File: src/rtl/result_display_scan_if.sv
// Result handshake between the ALU result register (master) and the display scanner (slave).
interface result_display_scan_if #(
  parameter int DIGIT_NUM = 8
);
  logic                     load;
  logic [DIGIT_NUM*4-1:0]   value;
  logic                     value_sign;
  logic [2:0]               value_dp;
  logic                     ready;
  logic                     err;

  modport master (
    output load, value, value_sign, value_dp,
    input  ready, err
  );

  modport slave (
    input  load, value, value_sign, value_dp,
    output ready, err
  );
endinterface

File: src/rtl/result_display_scan.sv
// BCD result to multiplexed 7-segment display: per-digit analysis of each loaded value,
// atomic frame commit, and a free-running digit scan.
module result_display_scan #(
  parameter int DIGIT_NUM   = 8,
  parameter int REFRESH_DIV = 1000
) (
  input  logic                  clk,
  input  logic                  rst_n,
  result_display_scan_if.slave  rif,
  output logic [6:0]            seg,
  output logic                  seg_dp,
  output logic [DIGIT_NUM-1:0]  digit_en
);

  localparam int IDX_W = (DIGIT_NUM > 1) ? $clog2(DIGIT_NUM) : 1;
  localparam int CNT_W = (REFRESH_DIV > 1) ? $clog2(REFRESH_DIV) : 1;

  typedef enum logic [1:0] {IDLE, ANALYZE, COMMIT} state_t;

  function automatic logic [6:0] bcd_to_seg(input logic [3:0] d);
    case (d)
      4'd0:    bcd_to_seg = 7'h3F;
      4'd1:    bcd_to_seg = 7'h06;
      4'd2:    bcd_to_seg = 7'h5B;
      4'd3:    bcd_to_seg = 7'h4F;
      4'd4:    bcd_to_seg = 7'h66;
      4'd5:    bcd_to_seg = 7'h6D;
      4'd6:    bcd_to_seg = 7'h7D;
      4'd7:    bcd_to_seg = 7'h07;
      4'd8:    bcd_to_seg = 7'h7F;
      4'd9:    bcd_to_seg = 7'h6F;
      default: bcd_to_seg = 7'h00;
    endcase
  endfunction

  state_t                     state_q, state_d;
  logic                       ready_q, ready_d;
  logic                       err_q, err_d;
  logic [IDX_W-1:0]           idx_q, idx_d;
  logic [IDX_W-1:0]           msd_q, msd_d;
  logic                       found_q, found_d;
  logic                       bad_q, bad_d;
  logic [DIGIT_NUM*4-1:0]     sh_value_q, sh_value_d;
  logic                       sh_sign_q, sh_sign_d;
  logic [2:0]                 sh_dp_q, sh_dp_d;
  logic [DIGIT_NUM-1:0][6:0]  frame_seg_q, frame_seg_d;
  logic [DIGIT_NUM-1:0]       frame_dp_q, frame_dp_d;

  logic [CNT_W-1:0]           cnt_q, cnt_d;
  logic [IDX_W-1:0]           scan_q, scan_d;
  logic [6:0]                 seg_q, seg_d;
  logic                       seg_dp_q, seg_dp_d;
  logic [DIGIT_NUM-1:0]       digit_en_q, digit_en_d;

  logic [3:0]                 nib;
  logic [DIGIT_NUM-1:0][6:0]  new_seg;
  logic [DIGIT_NUM-1:0]       new_dp;
  logic                       neg;
  logic                       frame_error;
  int                         top;

  // Frame built from the analysis results; only latched into the frame registers in COMMIT.
  always_comb begin
    top         = (int'(msd_q) > int'(sh_dp_q)) ? int'(msd_q) : int'(sh_dp_q);
    neg         = sh_sign_q & found_q;
    frame_error = bad_q | (neg & (top == DIGIT_NUM - 1));
    new_seg     = '0;
    new_dp      = '0;
    for (int i = 0; i < DIGIT_NUM; i++) begin
      if (frame_error) begin
        if (i == DIGIT_NUM - 1) new_seg[i] = 7'h79;
      end else begin
        if (i <= top)                   new_seg[i] = bcd_to_seg(sh_value_q[i*4 +: 4]);
        else if (neg && (i == top + 1)) new_seg[i] = 7'h40;
        new_dp[i] = (sh_dp_q != 3'd0) && (i == int'(sh_dp_q));
      end
    end
  end

  always_comb begin
    state_d     = state_q;
    ready_d     = ready_q;
    err_d       = err_q;
    idx_d       = idx_q;
    msd_d       = msd_q;
    found_d     = found_q;
    bad_d       = bad_q;
    sh_value_d  = sh_value_q;
    sh_sign_d   = sh_sign_q;
    sh_dp_d     = sh_dp_q;
    frame_seg_d = frame_seg_q;
    frame_dp_d  = frame_dp_q;
    nib         = sh_value_q[int'(idx_q)*4 +: 4];
    case (state_q)
      IDLE: begin
        if (rif.load && ready_q) begin
          sh_value_d = rif.value;
          sh_sign_d  = rif.value_sign;
          sh_dp_d    = rif.value_dp;
          ready_d    = 1'b0;
          idx_d      = IDX_W'(DIGIT_NUM - 1);
          msd_d      = '0;
          found_d    = 1'b0;
          bad_d      = 1'b0;
          state_d    = ANALYZE;
        end
      end
      ANALYZE: begin
        if (nib > 4'd9) bad_d = 1'b1;
        // Walking down from the MSD, the first nonzero nibble seen is the highest one.
        if (!found_q && (nib != 4'd0)) begin
          found_d = 1'b1;
          msd_d   = idx_q;
        end
        if (idx_q == '0) state_d = COMMIT;
        else             idx_d   = idx_q - IDX_W'(1);
      end
      COMMIT: begin
        frame_seg_d = new_seg;
        frame_dp_d  = new_dp;
        err_d       = frame_error;
        ready_d     = 1'b1;
        state_d     = IDLE;
      end
      default: state_d = IDLE;
    endcase
  end

  // Display registers pick from the next frame so a commit shows on the same edge.
  always_comb begin
    cnt_d  = cnt_q + CNT_W'(1);
    scan_d = scan_q;
    if (cnt_q == CNT_W'(REFRESH_DIV - 1)) begin
      cnt_d  = '0;
      scan_d = (scan_q == IDX_W'(DIGIT_NUM - 1)) ? '0 : scan_q + IDX_W'(1);
    end
    seg_d      = frame_seg_d[scan_d];
    seg_dp_d   = frame_dp_d[scan_d];
    digit_en_d = DIGIT_NUM'(1) << scan_d;
  end

  always_ff @(posedge clk or negedge rst_n) begin
    if (!rst_n) begin
      state_q     <= IDLE;
      ready_q     <= 1'b1;
      err_q       <= 1'b0;
      idx_q       <= '0;
      msd_q       <= '0;
      found_q     <= 1'b0;
      bad_q       <= 1'b0;
      sh_value_q  <= '0;
      sh_sign_q   <= 1'b0;
      sh_dp_q     <= '0;
      frame_seg_q <= '0;
      frame_dp_q  <= '0;
      cnt_q       <= '0;
      scan_q      <= '0;
      seg_q       <= '0;
      seg_dp_q    <= 1'b0;
      digit_en_q  <= DIGIT_NUM'(1);
    end else begin
      state_q     <= state_d;
      ready_q     <= ready_d;
      err_q       <= err_d;
      idx_q       <= idx_d;
      msd_q       <= msd_d;
      found_q     <= found_d;
      bad_q       <= bad_d;
      sh_value_q  <= sh_value_d;
      sh_sign_q   <= sh_sign_d;
      sh_dp_q     <= sh_dp_d;
      frame_seg_q <= frame_seg_d;
      frame_dp_q  <= frame_dp_d;
      cnt_q       <= cnt_d;
      scan_q      <= scan_d;
      seg_q       <= seg_d;
      seg_dp_q    <= seg_dp_d;
      digit_en_q  <= digit_en_d;
    end
  end

  assign rif.ready = ready_q;
  assign rif.err   = err_q;
  assign seg       = seg_q;
  assign seg_dp    = seg_dp_q;
  assign digit_en  = digit_en_q;

endmodule

File: src/flat_wrapper.sv
// flat-port wrapper written by rule: the top's interface ports become plain ports
module result_display_scan_flat 
#(
  parameter int DIGIT_NUM   = 8,
  parameter int REFRESH_DIV = 1000
)
  (clk, rst_n, seg, seg_dp, digit_en, rif_load, rif_value, rif_value_sign, rif_value_dp, rif_ready, rif_err);
  result_display_scan_if #(.DIGIT_NUM(DIGIT_NUM)) rif_i ();
  input  logic clk;
  input  logic rst_n;
  output logic [6:0] seg;
  output logic seg_dp;
  output logic [DIGIT_NUM-1:0] digit_en;
  input wire logic [$bits(rif_i.load)-1:0] rif_load;
  input wire logic [$bits(rif_i.value)-1:0] rif_value;
  input wire logic [$bits(rif_i.value_sign)-1:0] rif_value_sign;
  input wire logic [$bits(rif_i.value_dp)-1:0] rif_value_dp;
  output wire logic [$bits(rif_i.ready)-1:0] rif_ready;
  output wire logic [$bits(rif_i.err)-1:0] rif_err;
  assign rif_i.load = rif_load;
  assign rif_i.value = rif_value;
  assign rif_i.value_sign = rif_value_sign;
  assign rif_i.value_dp = rif_value_dp;
  assign rif_ready = rif_i.ready;
  assign rif_err = rif_i.err;
  result_display_scan #(.DIGIT_NUM(DIGIT_NUM), .REFRESH_DIV(REFRESH_DIV)) u_core (.clk(clk), .rst_n(rst_n), .rif(rif_i), .seg(seg), .seg_dp(seg_dp), .digit_en(digit_en));
endmodule
File: config.mk
export PLATFORM = ihp-sg13g2
export DESIGN_NAME = result_display_scan_flat
export DESIGN_NICKNAME = d
export VERILOG_FILES = /design/src/rtl/result_display_scan_if.sv /design/src/rtl/result_display_scan.sv /design/src/flat_wrapper.sv
export SDC_FILE = /design/constraint.sdc
export NUM_CORES = 1
export LEC_CHECK = 0
export BUFFER_PORTS_ARGS = -buffer_cell sg13g2_buf_2
export CAP_MARGIN = 10
export CORE_MARGIN = 30
export CORE_UTILIZATION = 45
export CTS_BUF_LIST = sg13g2_buf_2 sg13g2_buf_4 sg13g2_buf_8
export DETAILED_ROUTE_END_ITERATION = 10
export GPL_TIMING_DRIVEN = 0
export PLACE_DENSITY = 0.63
export SYNTH_ARGS = -nofsm -noshare
export SYNTH_HDL_FRONTEND = slang
export SYNTH_SLANG_ARGS = --single-unit
File: constraint.sdc
create_clock -name clk -period 1.75 [get_ports clk]
set_clock_uncertainty 0.15 [all_clocks]
set_input_delay 0.0875 -clock clk [delete_from_list [all_inputs] [get_ports clk]]
set_output_delay 0.0875 -clock clk [all_outputs]
set_load 0.005 [all_outputs]
==> results of run 1 <==
worst reg2reg max path, stage by stage, from the launching register on:
cell and delay, ns:
sg13g2_dfrbpq_1 0.18, sg13g2_buf_2 0.09, sg13g2_buf_8 0.08, sg13g2_nand2b_1 0.08
sg13g2_and2_1 0.09, sg13g2_a221oi_1 0.16, sg13g2_buf_2 0.14, sg13g2_buf_8 0.09
sg13g2_o21ai_1 0.06, sg13g2_buf_2 0.10, sg13g2_buf_4 0.08, sg13g2_buf_1 0.06
sg13g2_o21ai_1 0.13, sg13g2_nand2_1 0.08, sg13g2_a21o_1 0.13, sg13g2_a21oi_2 0.07
cell usage in the layout (no fill, tap or decap), types with 37 or more instances in the layout:
cell type,count
sg13g2_a21oi_1,53
sg13g2_buf_1,191
sg13g2_buf_2,80
sg13g2_buf_8,61
sg13g2_dfrbpq_1,135
sg13g2_dlygate4sd3_1,37
sg13g2_inv_1,62
sg13g2_nand2_1,122
sg13g2_nor2_1,66
sg13g2_o21ai_1,123
final timing paths:
path                                    endpoint  cells past startpoint
setup / recovery                   u_core.seg[4]                     15
hold / removal              u_core.frame_dp_q[0]                      1
setup reg to reg                   u_core.seg[4]                     15
hold reg to reg             u_core.frame_dp_q[0]                      1
max in group asynchronous  u_core.sh_value_q[14]                      5
min in group asynchronous  u_core.frame_seg_q[5]                      3
registers in the layout, indices dropped and copies added, names as in the netlist, 2 cells and up:
| signal | flops |
|---|---|
| u_core.digit_en | 8 |
| u_core.scan_q | 3 |
| u_core.state_q | 2 |
| u_core.sh_dp_q | 3 |
| u_core.msd_q | 3 |
| u_core.sh_value_q | 32 |
| u_core.frame_seg_q | 56 |
| u_core.idx_q | 3 |
| u_core.frame_dp_q | 8 |
| u_core.cnt_q | 10 |
| u_core.seg | 7 |
final cells by class:
class | count | share of cell area (%)
Clock inverter | 13 | 0.382
Inverter | 51 | 1.54
Timing Repair Buffer | 264 | 14.7
Buffer | 76 | 3.57
Clock buffer | 49 | 6.24
Multi-Input combinational cell | 669 | 36.3
Sequential cell | 141 | 37.3
through the flow:
step,power (W),worst slack (ns),util (%),TNS (ns)
after floorplan,0.00882,0.144,-,0
after global placement,0.00991,-0.536,47.0,-66.83
after detailed placement,0.0102,-0.688,48.8,-16.06
after CTS,0.0140,-0.126,57.9,-0.546
after global routing,0.0148,-0.232,58.4,-1.74
final,0.0141,-0.142,58.4,-0.915
power breakdown:
group,total (W),switching (W),internal (W)
combinational,0.00488,0.00278,0.00210
sequential,0.00604,0.000229,0.00582
clock,0.00318,0.00111,0.00207
total,0.0141,0.00412,0.00999
cell families after synthesis:
group	share of synthesized area [%]
buf+inv	6.24
flops	48.0
simple gates	21.1
compound gates	17.9
xor+xnor	1.72
mux	4.98
routing by layer:
layer   wire length [µm]  vias to the layer above  GRT usage (%)
Metal5                52                        -              0
Metal4              2490                       13          0.430
Metal3             17500                      374           14.4
Metal2             19000                     3782           21.5
Metal1                 -                     3995              -
repair_timing:
action	in CTS	in global routing
hold endpoints to repair	39	0
gates cloned	0	0
resized for setup	97	13
setup buffers	77	23
setup endpoints to repair	73	28
hold buffers	37	0
pin swaps	57	30
==> reports/metrics.sh, run 1 <==
NETLIST_TOP_CELLS_COUNT='sg13g2_dfrbpq_1, sg13g2_nand2_1, sg13g2_o21ai_1'
ROUTEDWLPERCELL_UM=30.9
WORST_PATH_LARGEST_CELL_DELAY_NS=0.18
SYNTH_MOST_COMMON_CELL='sg13g2_dfrbpq_1'
RR_STARTPOINT='u_core.sh_dp_q[2]'
TIMING_MAX_TRANSITION_VIOLATIONS_FINAL=0
ANTENNA_FOUND_INITIAL=0
FINAL.PERIOD_UTILIZATION_PCT=108
DIE_HEIGHT_UM=239
FIN_WORST_HOLD_SLACK_NS=0.122
CTS_TREE='built'
SYNTH.FF_LATCH_COUNT=141
YS_TYPES=32
DRT_PASS1_ITERATIONS=5
TIGHTESTPINTRANSITION_NS=0.369
MAXIMUM_NUMBER_OF_PINS_ON_ONE_NET_BEFORE_GLOBAL_ROUTE_REPAIR=17
MULTI_INPUT_COMB_AREA_UM2=6720
SYNTH_CELLS=944
GRT-OVFL-TOTAL=0
GRT_PASS1_WL_MM=58.2
CTS_HTREE_LEVELS=5
VIAS=8164
GRT_SETUP_UNREPAIRED='true'
SYNTH_NETS=983
INITIAL_UTIL_PCT=45.4
COUNT_OF_FILL_CELLS_ADDED_DURING_FILLER_INSERTION=1707
GP_CONGESTION=0.518
SETUP_SLACK_NS=-0.142
WORST_SETUP_SLACK_FOR_REGISTER_TO_REGISTER_PATHS_NS=-0.14
MIN-DELAY-PATH-CLASS='reg2reg'
PEAKVDDDROP_mV=11.1
DRIVE_GT1_SHARE_PCT=15.8
STATUS='finished with violations'
PLACE_HPWL_MM=29.1
REPORT.FINAL.HOLD_VIOL_COUNT=0
SYNTH_TOP_AREA_CELL='sg13g2_dfrbpq_1'
TIMING.MAX_CAP.VIOLATIONS=0
DESIGN.DIE.AREA_UM2=57000
FINALSETUPVIOLCOUNT=8
FAILED_CHECKS='max-fanout violations, negative setup slack'
DRTITER0DRC=640
GRT.TOTAL_USAGE_PCT=8.89
PATH_CELLS='buf_2 -> buf_8 -> nand2b_1 -> and2_1 -> a221oi_1 -> buf_2 -> buf_8 -> o21ai_1 -> buf_2 -> buf_4 -> buf_1 -> o21ai_1 -> nand2_1 -> a21o_1 -> a21oi_2'
SYNTH.TOP_CELL.AREA_SHARE_PCT=48.0
FIN_CELLS=1263
CTS.SINKS=141
LAYOUT-AREA-OVERHEAD-VS-SYNTH_PCT=28.8
DRT_DRC_VIOLATIONS_LEFT=0
CP.BUFFERS_INVERTERS=7
ARRIVAL_NS=1.92
SLOWEST_STAGE='sg13g2_dfrbpq_1'
LARGEST_FANOUT_ON_THE_CRITICAL_PATH=5
WIRELENGTH_MM=39.1
YOSYSSEQAREASHARE_PCT=48.0
CP_DATA_REQUIRED_TIME_NS=1.78
CELLLEAKAGEPOWER_nW=948
CRIT_PATH_CAPTURE_TYPE='flop'
NUMBER_OF_PLACEMENT_ROWS=47
YOSYSWARNINGCOUNT=1
CRITICAL_PATH_LAUNCH_POINT_TYPE='flop'
POST_SYNTH_INSTANCE_AREA_UM2=14400
BUFFER_TYPE_AT_THE_CLOCK_TREE_ROOT='sg13g2_buf_8'
CLOCK_LATENCY_ON_THE_WORST_SKEW_PAIR_NS=0.31
WORST_PATH_DOMINANT_CELL_FAMILY='buffers and inverters'
SLEW-LIMIT-HEADROOM_PCT=85.3
DIE_W_UM=239
MAX-CLOCK-PATH-BUFFERS=3
TOP_LEVEL_PORTS=57
SYNTHFLOPTYPE='sg13g2_dfrbpq_1'
INSERTEDDIODECOUNT=0
WORST_SETUP_HOLD_PATH_CLK_SLEW_NS=0.03
SYNTH.TOP_CELLS.BY_AREA='sg13g2_dfrbpq_1, sg13g2_o21ai_1, sg13g2_nand2_1'
CTS-BUFFERS-INSERTED=49
FINALCRITICALPERIOD_NS=1.89
IO_BUFFERS=56
MAX_FREQ_MHz=528
VIASPERCELL=6.46
COREAREA_UM2=31700
PINS_OVER_THEIR_FANOUT_LIMIT=1
REGISTER_AREA_UM2=6920
FINAL_AREA_UM2=18500
NUMBER_OF_NETS_IN_THE_LAYOUT=1291
STARTPOINT_OF_THE_TIGHTEST_HOLD_CHECK_PATH='u_core.frame_dp_q[0]'
PLACE.DETAILED.INSTANCES=1079
POWERDENSITY_nW_PER_UM2=761
STARTPOINT='u_core.sh_dp_q[2]'
TAP_CELLS=0
TIMING.CRITICAL_PATH.MODE_CELL='sg13g2_buf_2'
SETUP_CP_TYPE='reg2reg'
NUMBER_OF_GLOBAL_ROUTE_VIAS_BEFORE_REPAIR=7999
PLACED_CELL_AREA_UM2=15500
SYNTH.AVG_CELL_AREA_UM2=15.2
FINAL_ANTENNA_NET_COUNT=0
No activity file was read; power rests on OpenSTA's default activity.
==> run 2: changes to the inputs <==
CORE_UTILIZATION = 50   (was 45)
CTS_BUF_LIST = sg13g2_buf_4 sg13g2_buf_8   (was sg13g2_buf_2 sg13g2_buf_4 sg13g2_buf_8)
PLACE_DENSITY = 0.69   (was 0.63)
==> reports/metrics.sh, run 2 (synthesis results as in run 1) <==
CRITICAL_PATH_LAUNCH_POINT_TYPE='flop'
POWERDENSITY_nW_PER_UM2=761
FINAL_CORE_AREA_UTILIZATION_PCT=65.8
MIN-DELAY-PATH-CLASS='reg2reg'
MAXIMUM_NUMBER_OF_PINS_ON_ONE_NET_BEFORE_GLOBAL_ROUTE_REPAIR=17
DRT_DRC_VIOLATIONS_LEFT=0
VIAS=8211
ROUTEDWLPERCELL_UM=30.9
STARTPOINT_OF_THE_TIGHTEST_HOLD_CHECK_PATH='u_core.cnt_q[0]'
MOST-COMMON-LAYOUT-CELLS='sg13g2_buf_1, sg13g2_dfrbpq_1, sg13g2_o21ai_1, sg13g2_nand2_1, sg13g2_buf_2'
WORST_SETUP_HOLD_PATH_CLK_SLEW_NS=0.03
CTS-BUFFERS-INSERTED=49
LARGEST_REGISTERS='u_core.frame_seg_q x56, u_core.sh_value_q x32, u_core.cnt_q x10'
MIN_TO='u_core.cnt_q[0]'
GP_CONGESTION=0.519
DESIGN.DIE.AREA_UM2=52700
FINALCRITICALPERIOD_NS=1.90
DRT_PASS1_ITERATIONS=5
ANTENNA_FOUND_INITIAL=0
CTS.SINKS=141
VIASPERCELL=6.52
CLOCK_LATENCY_ON_THE_WORST_SKEW_PAIR_NS=0.31
DRIVE_GT1_SHARE_PCT=16.6
TIGHTESTPINTRANSITION_NS=0.314
LARGEST_FANOUT_ON_THE_CRITICAL_PATH=8
DIE_W_UM=230
PLACE_HPWL_MM=28.5
TIMING_MAX_TRANSITION_VIOLATIONS_FINAL=0
TOP_LEVEL_PORTS=57
WORST_R2R_PATH_DEPTH=14
NUMBER_OF_NETS_IN_THE_LAYOUT=1288
METAL2_USAGE_PCT=23.6
TOP_USAGE_LAYER='Metal2'
MAX_FLOP_REGISTER='u_core.frame_seg_q'
SETUP_CP_TYPE='reg2reg'
COREAREA_UM2=28100
LAYOUT-AREA-OVERHEAD-VS-SYNTH_PCT=28.5
GRTUSAGEMETAL3_PCT=15.8
INSERTEDDIODECOUNT=0
MAX-CLOCK-PATH-BUFFERS=3
WORST_SETUP_SLACK_FOR_REGISTER_TO_REGISTER_PATHS_NS=-0.15
FINAL.PERIOD_UTILIZATION_PCT=109
PEAKVDDDROP_mV=28.2
BUFFER_TYPE_AT_THE_CLOCK_TREE_ROOT='sg13g2_buf_8'
MAX_FREQ_MHz=526
CRIT_PATH_CAPTURE_TYPE='flop'
GRT_SETUP_UNREPAIRED='true'
HOLD_PATH_DEPTH=1
COUNT_OF_FILL_CELLS_ADDED_DURING_FILLER_INSERTION=1390
CTS_TREE='built'
REPORT.FINAL.HOLD_VIOL_COUNT=0
GRT-OVFL-TOTAL=0
FIN_WORST_HOLD_SLACK_NS=0.122
NUMBER_OF_GLOBAL_ROUTE_VIAS_BEFORE_REPAIR=8014
FAILED_CHECKS='max-fanout violations, negative setup slack'
DIE_HEIGHT_UM=230
GRT_USE_METAL4_PCT=0.394
NUMBER_OF_PLACEMENT_ROWS=44
GRT_PASS1_WL_MM=57.5
DRTITER0DRC=617
CRITICAL_PATH.REG2REG.ENDPOINT='u_core.seg[1]'
SLEW-LIMIT-HEADROOM_PCT=87.5
PINS_OVER_THEIR_FANOUT_LIMIT=1
INITIAL_UTIL_PCT=51.2
CP_DATA_REQUIRED_TIME_NS=1.76
CTS_HTREE_LEVELS=5
TAP_CELLS=0
ARRIVAL_NS=1.91
FINAL_ANTENNA_NET_COUNT=0
RR_STARTPOINT='u_core.msd_q[1]'
GRT.TOTAL_USAGE_PCT=9.74
IO_BUFFERS=56
SETUP_SLACK_NS=-0.149
FINALSETUPVIOLCOUNT=9
FIN_SETUP_TNS_NS=-0.949
CELLLEAKAGEPOWER_nW=729
STATUS='finished with violations'
LAYOUT.CELLS.MOST_COMMON='sg13g2_buf_1'
WIRELENGTH_MM=39.0
TIMING.MAX_CAP.VIOLATIONS=0
LARGEST_REGISTER_FF_COUNT=56
-- run 2: worst max-delay path, stage by stage (launching register included) --
cell and delay (ns):
sg13g2_dfrbpq_1 0.18, sg13g2_buf_8 0.08, sg13g2_nand3_1 0.06, sg13g2_buf_4 0.11
sg13g2_a21o_1 0.12, sg13g2_buf_8 0.09, sg13g2_buf_16 0.07, sg13g2_buf_16 0.07
sg13g2_nand4_1 0.10, sg13g2_buf_4 0.12, sg13g2_o21ai_1 0.17, sg13g2_a22oi_1 0.10
sg13g2_nand4_1 0.07, sg13g2_nand3_1 0.10, sg13g2_o21ai_1 0.15
-- run 2: worst max path at each step --
stage | depth (start not counted) | slack [ns] | end | from
6_report | 14 | -0.15 | u_core.seg[1] | u_core.msd_q[1]
5_1_grt | 14 | -0.23 | u_core.seg[1] | u_core.msd_q[1]
4_1_cts | 13 | -0.15 | u_core.seg[5] | u_core.sh_dp_q[2]
3_5_place_dp | 13 | -0.68 | u_core.seg[1] | u_core.sh_dp_q[0]
3_3_place_gp | 1 | -0.49 | u_core.sh_value_q[25] | rst_n
2_1_floorplan | 11 | 0.14 | u_core.seg[1] | u_core.cnt_q[5]
-- run 2: final cells by class --
type	count	area, µm²	share of cell area, %
repair buffers	259	2640	14.3
inverters	51	285	1.54
flip-flops and latches	141	6920	37.4
clock inverters	13	70.8	0.383
multi-input cells	669	6720	36.3
clock buffers	49	1160	6.25
plain buffers	78	708	3.83
-- run 2: metrics by stage --
step / setup WS [ns] / cells / area (µm²) / total power, W
final: -0.149 / 1260 / 18500 / 0.0141
after global placement: -0.493 / 1000 / 14900 / 0.00989
after detailed placement: -0.676 / 1079 / 15500 / 0.0102
after floorplan: 0.144 / 944 / 14400 / 0.00882
after CTS: -0.153 / 1247 / 18200 / 0.0138
after global routing: -0.227 / 1260 / 18500 / 0.0147
-- run 2: routing by layer --
| metal | wire length, µm | share of wire, % |
|---|---|---|
| Metal4 | 2230 | 5.7 |
| Metal3 | 17500 | 45 |
| Metal5 | 64 | 0.16 |
| Metal2 | 19200 | 49 |
-- run 2: timing repair --
item,in CTS,in global routing
gates cloned,0,0
endpoints found under the hold margin,39,0
gates resized for setup,82,34
pin swaps,46,28
setup buffers,76,21
setup endpoints to repair,77,30
hold buffers,38,0
-- run 2: power breakdown --
part / internal, W / switching (W)
clock: 0.00207 / 0.00110
sequential: 0.00582 / 0.000227
combinational: 0.00206 / 0.00280
==> run 3: changes to the inputs <==
clock period = 1.7 ns   (was 1.75 ns; I/O delays follow)
==> reports/metrics.sh, run 3 (synthesis results as in run 1) <==
TIGHTESTPINTRANSITION_NS=0.395
DIE_W_UM=230
FINAL_AREA_UM2=18400
FINAL.PERIOD_UTILIZATION_PCT=114
CP_DATA_REQUIRED_TIME_NS=1.70
NUMBER_OF_PLACEMENT_ROWS=44
STARTPOINT_OF_THE_TIGHTEST_HOLD_CHECK_PATH='u_core.cnt_q[0]'
TOP_LEVEL_PORTS=57
RR_STARTPOINT='u_core.sh_dp_q[2]'
CLOCK_LATENCY_ON_THE_WORST_SKEW_PAIR_NS=0.31
LARGEST_REGISTERS='u_core.frame_seg_q x56, u_core.sh_value_q x32, u_core.cnt_q x10'
DIE_HEIGHT_UM=230
TIMING.MAX_CAP.VIOLATIONS=0
ROUTEDWLPERCELL_UM=31.0
DRTITER0DRC=588
GP_CONGESTION=0.519
NUMBER_OF_GLOBAL_ROUTE_VIAS_BEFORE_REPAIR=8020
CTS.SINKS=141
WIRELENGTH_MM=38.9
COUNT_OF_FILL_CELLS_ADDED_DURING_FILLER_INSERTION=1381
PEAKVDDDROP_mV=29.0
DESIGN.DIE.AREA_UM2=52700
FIN_WORST_HOLD_SLACK_NS=0.122
SLEW-LIMIT-HEADROOM_PCT=84.2
MAX_FLOP_REGISTER='u_core.frame_seg_q'
MAX-CLOCK-PATH-BUFFERS=3
MIN-DELAY-PATH-CLASS='reg2reg'
LAYOUT-AREA-OVERHEAD-VS-SYNTH_PCT=28.2
INSERTEDDIODECOUNT=0
PLACE_HPWL_MM=28.5
COREAREA_UM2=28100
INITIAL_UTIL_PCT=51.2
DRT_PASS1_ITERATIONS=4
STARTPOINT='u_core.sh_dp_q[2]'
STATUS='finished with violations'
GRT-OVFL-TOTAL=0
TIMING.CRITICAL_PATH.MODE_CELL='sg13g2_o21ai_1'
FIN_SETUP_TNS_NS=-1.58
CTS_HTREE_LEVELS=5
FINALSETUPVIOLCOUNT=9
MAX_FREQ_MHz=516
POWERDENSITY_nW_PER_UM2=785
CTS-BUFFERS-INSERTED=49
CELLLEAKAGEPOWER_nW=733
SLOWEST_STAGE='sg13g2_dfrbpq_1'
MAXIMUM_NUMBER_OF_PINS_ON_ONE_NET_BEFORE_GLOBAL_ROUTE_REPAIR=17
GRT_SETUP_UNREPAIRED='true'
WORST_PATH_LARGEST_CELL_DELAY_NS=0.18
FAILED_CHECKS='max-fanout violations, negative setup slack'
DRIVE_GT1_SHARE_PCT=16.6
PATH_CELLS='buf_2 -> buf_8 -> nand2b_1 -> and2_1 -> a221oi_1 -> buf_2 -> buf_8 -> o21ai_1 -> buf_2 -> buf_1 -> o21ai_1 -> o21ai_1 -> and4_1 -> o21ai_1'
GRT.TOTAL_USAGE_PCT=9.75
IO_BUFFERS=56
FINALCRITICALPERIOD_NS=1.94
LARGEST_REGISTER_FF_COUNT=56
SETUP_SLACK_NS=-0.238
WORST_SETUP_HOLD_PATH_CLK_SLEW_NS=0.03
REPORT.FINAL.HOLD_VIOL_COUNT=0
TIMING_MAX_TRANSITION_VIOLATIONS_FINAL=0
LARGEST_FANOUT_ON_THE_CRITICAL_PATH=4
CRITICAL_PATH_LAUNCH_POINT_TYPE='flop'
SETUP_CP_TYPE='reg2reg'
DRT_DRC_VIOLATIONS_LEFT=0
TAP_CELLS=0
VIASPERCELL=6.48
VIAS=8141
GRT_PASS1_WL_MM=57.5
ANTENNA_FOUND_INITIAL=0
BUFFER_TYPE_AT_THE_CLOCK_TREE_ROOT='sg13g2_buf_8'
CRIT_PATH_CAPTURE_TYPE='flop'
LAYOUT.CELLS.MOST_COMMON='sg13g2_buf_1'
NUMBER_OF_NETS_IN_THE_LAYOUT=1284
PLACED_CELL_AREA_UM2=15500
CTS_TREE='built'
ARRIVAL_NS=1.94
MOST-COMMON-LAYOUT-CELLS='sg13g2_buf_1, sg13g2_dfrbpq_1, sg13g2_o21ai_1, sg13g2_nand2_1, sg13g2_buf_2'
FINAL_ANTENNA_NET_COUNT=0
PINS_OVER_THEIR_FANOUT_LIMIT=1
-- run 3: final timing paths --
| kind | end | slack, ns | depth (start not counted) |
|---|---|---|---|
| worst max-delay path | u_core.seg[1] | -0.24 | 14 |
| worst min-delay path | u_core.cnt_q[0] | 0.12 | 1 |
| worst max register to register | u_core.seg[1] | -0.24 | 14 |
| worst min register to register | u_core.cnt_q[0] | 0.12 | 1 |
| max in group asynchronous | u_core.digit_en[5] | 0.15 | 7 |
| min in group asynchronous | u_core.frame_seg_q[8] | 0.34 | 3 |
-- run 3: routing by layer --
| metal | vias to the layer above | part of all wire (%) | global-route usage, % | wire length, µm |
|---|---|---|---|---|
| Metal1 | 3978 | - | - | - |
| Metal2 | 3816 | 49 | 23.7 | 19100 |
| Metal3 | 347 | 45 | 15.8 | 17500 |
| Metal4 | 0 | 6.0 | 0.394 | 2350 |
| Metal5 | - | 0 | 0 | 0 |
-- run 3: worst max-delay path, delay by kind of cell (launching register included) --
| family | cells | cell delay, ns |
|---|---|---|
| AOI/OAI and AO/OA | 5 | 0.61 |
| buffers and inverters | 6 | 0.56 |
| DFF | 1 | 0.18 |
| and+or+nand+nor | 3 | 0.28 |
-- run 3: power by group --
part | internal (W) | switching (W)
clock network | 0.00213 | 0.00113
registers | 0.00599 | 0.000240
logic | 0.00212 | 0.00287
-- run 3: metrics by stage --
step                utilization, %  setup slack [ns]  cells  power [W]
global route                  65.7            -0.309   1256     0.0151
global placement              53.0            -0.541   1000     0.0102
finish                        65.7            -0.238   1256     0.0145
detailed placement            55.0            -0.726   1079     0.0105
floorplan                        -            0.0942    944    0.00908
CTS                           64.9            -0.203   1247     0.0142
-- run 3: area by class of cell --
type / count / area [µm²] / share of cell area (%)
clock buffer: 49 / 1160 / 6.26
inverter: 51 / 285 / 1.54
buffer: 77 / 686 / 3.72
sequential: 141 / 6920 / 37.5
timing repair buffer: 256 / 2610 / 14.1
multi-input combinational: 669 / 6720 / 36.4
clock inverter: 13 / 70.8 / 0.384
-- run 3: timing repair --
action	CTS	global route
setup buffers	76	22
pin swaps	46	29
endpoints found under the hold margin	40	0
hold buffers	38	0
setup endpoints to repair	91	45
gates resized for setup	84	30
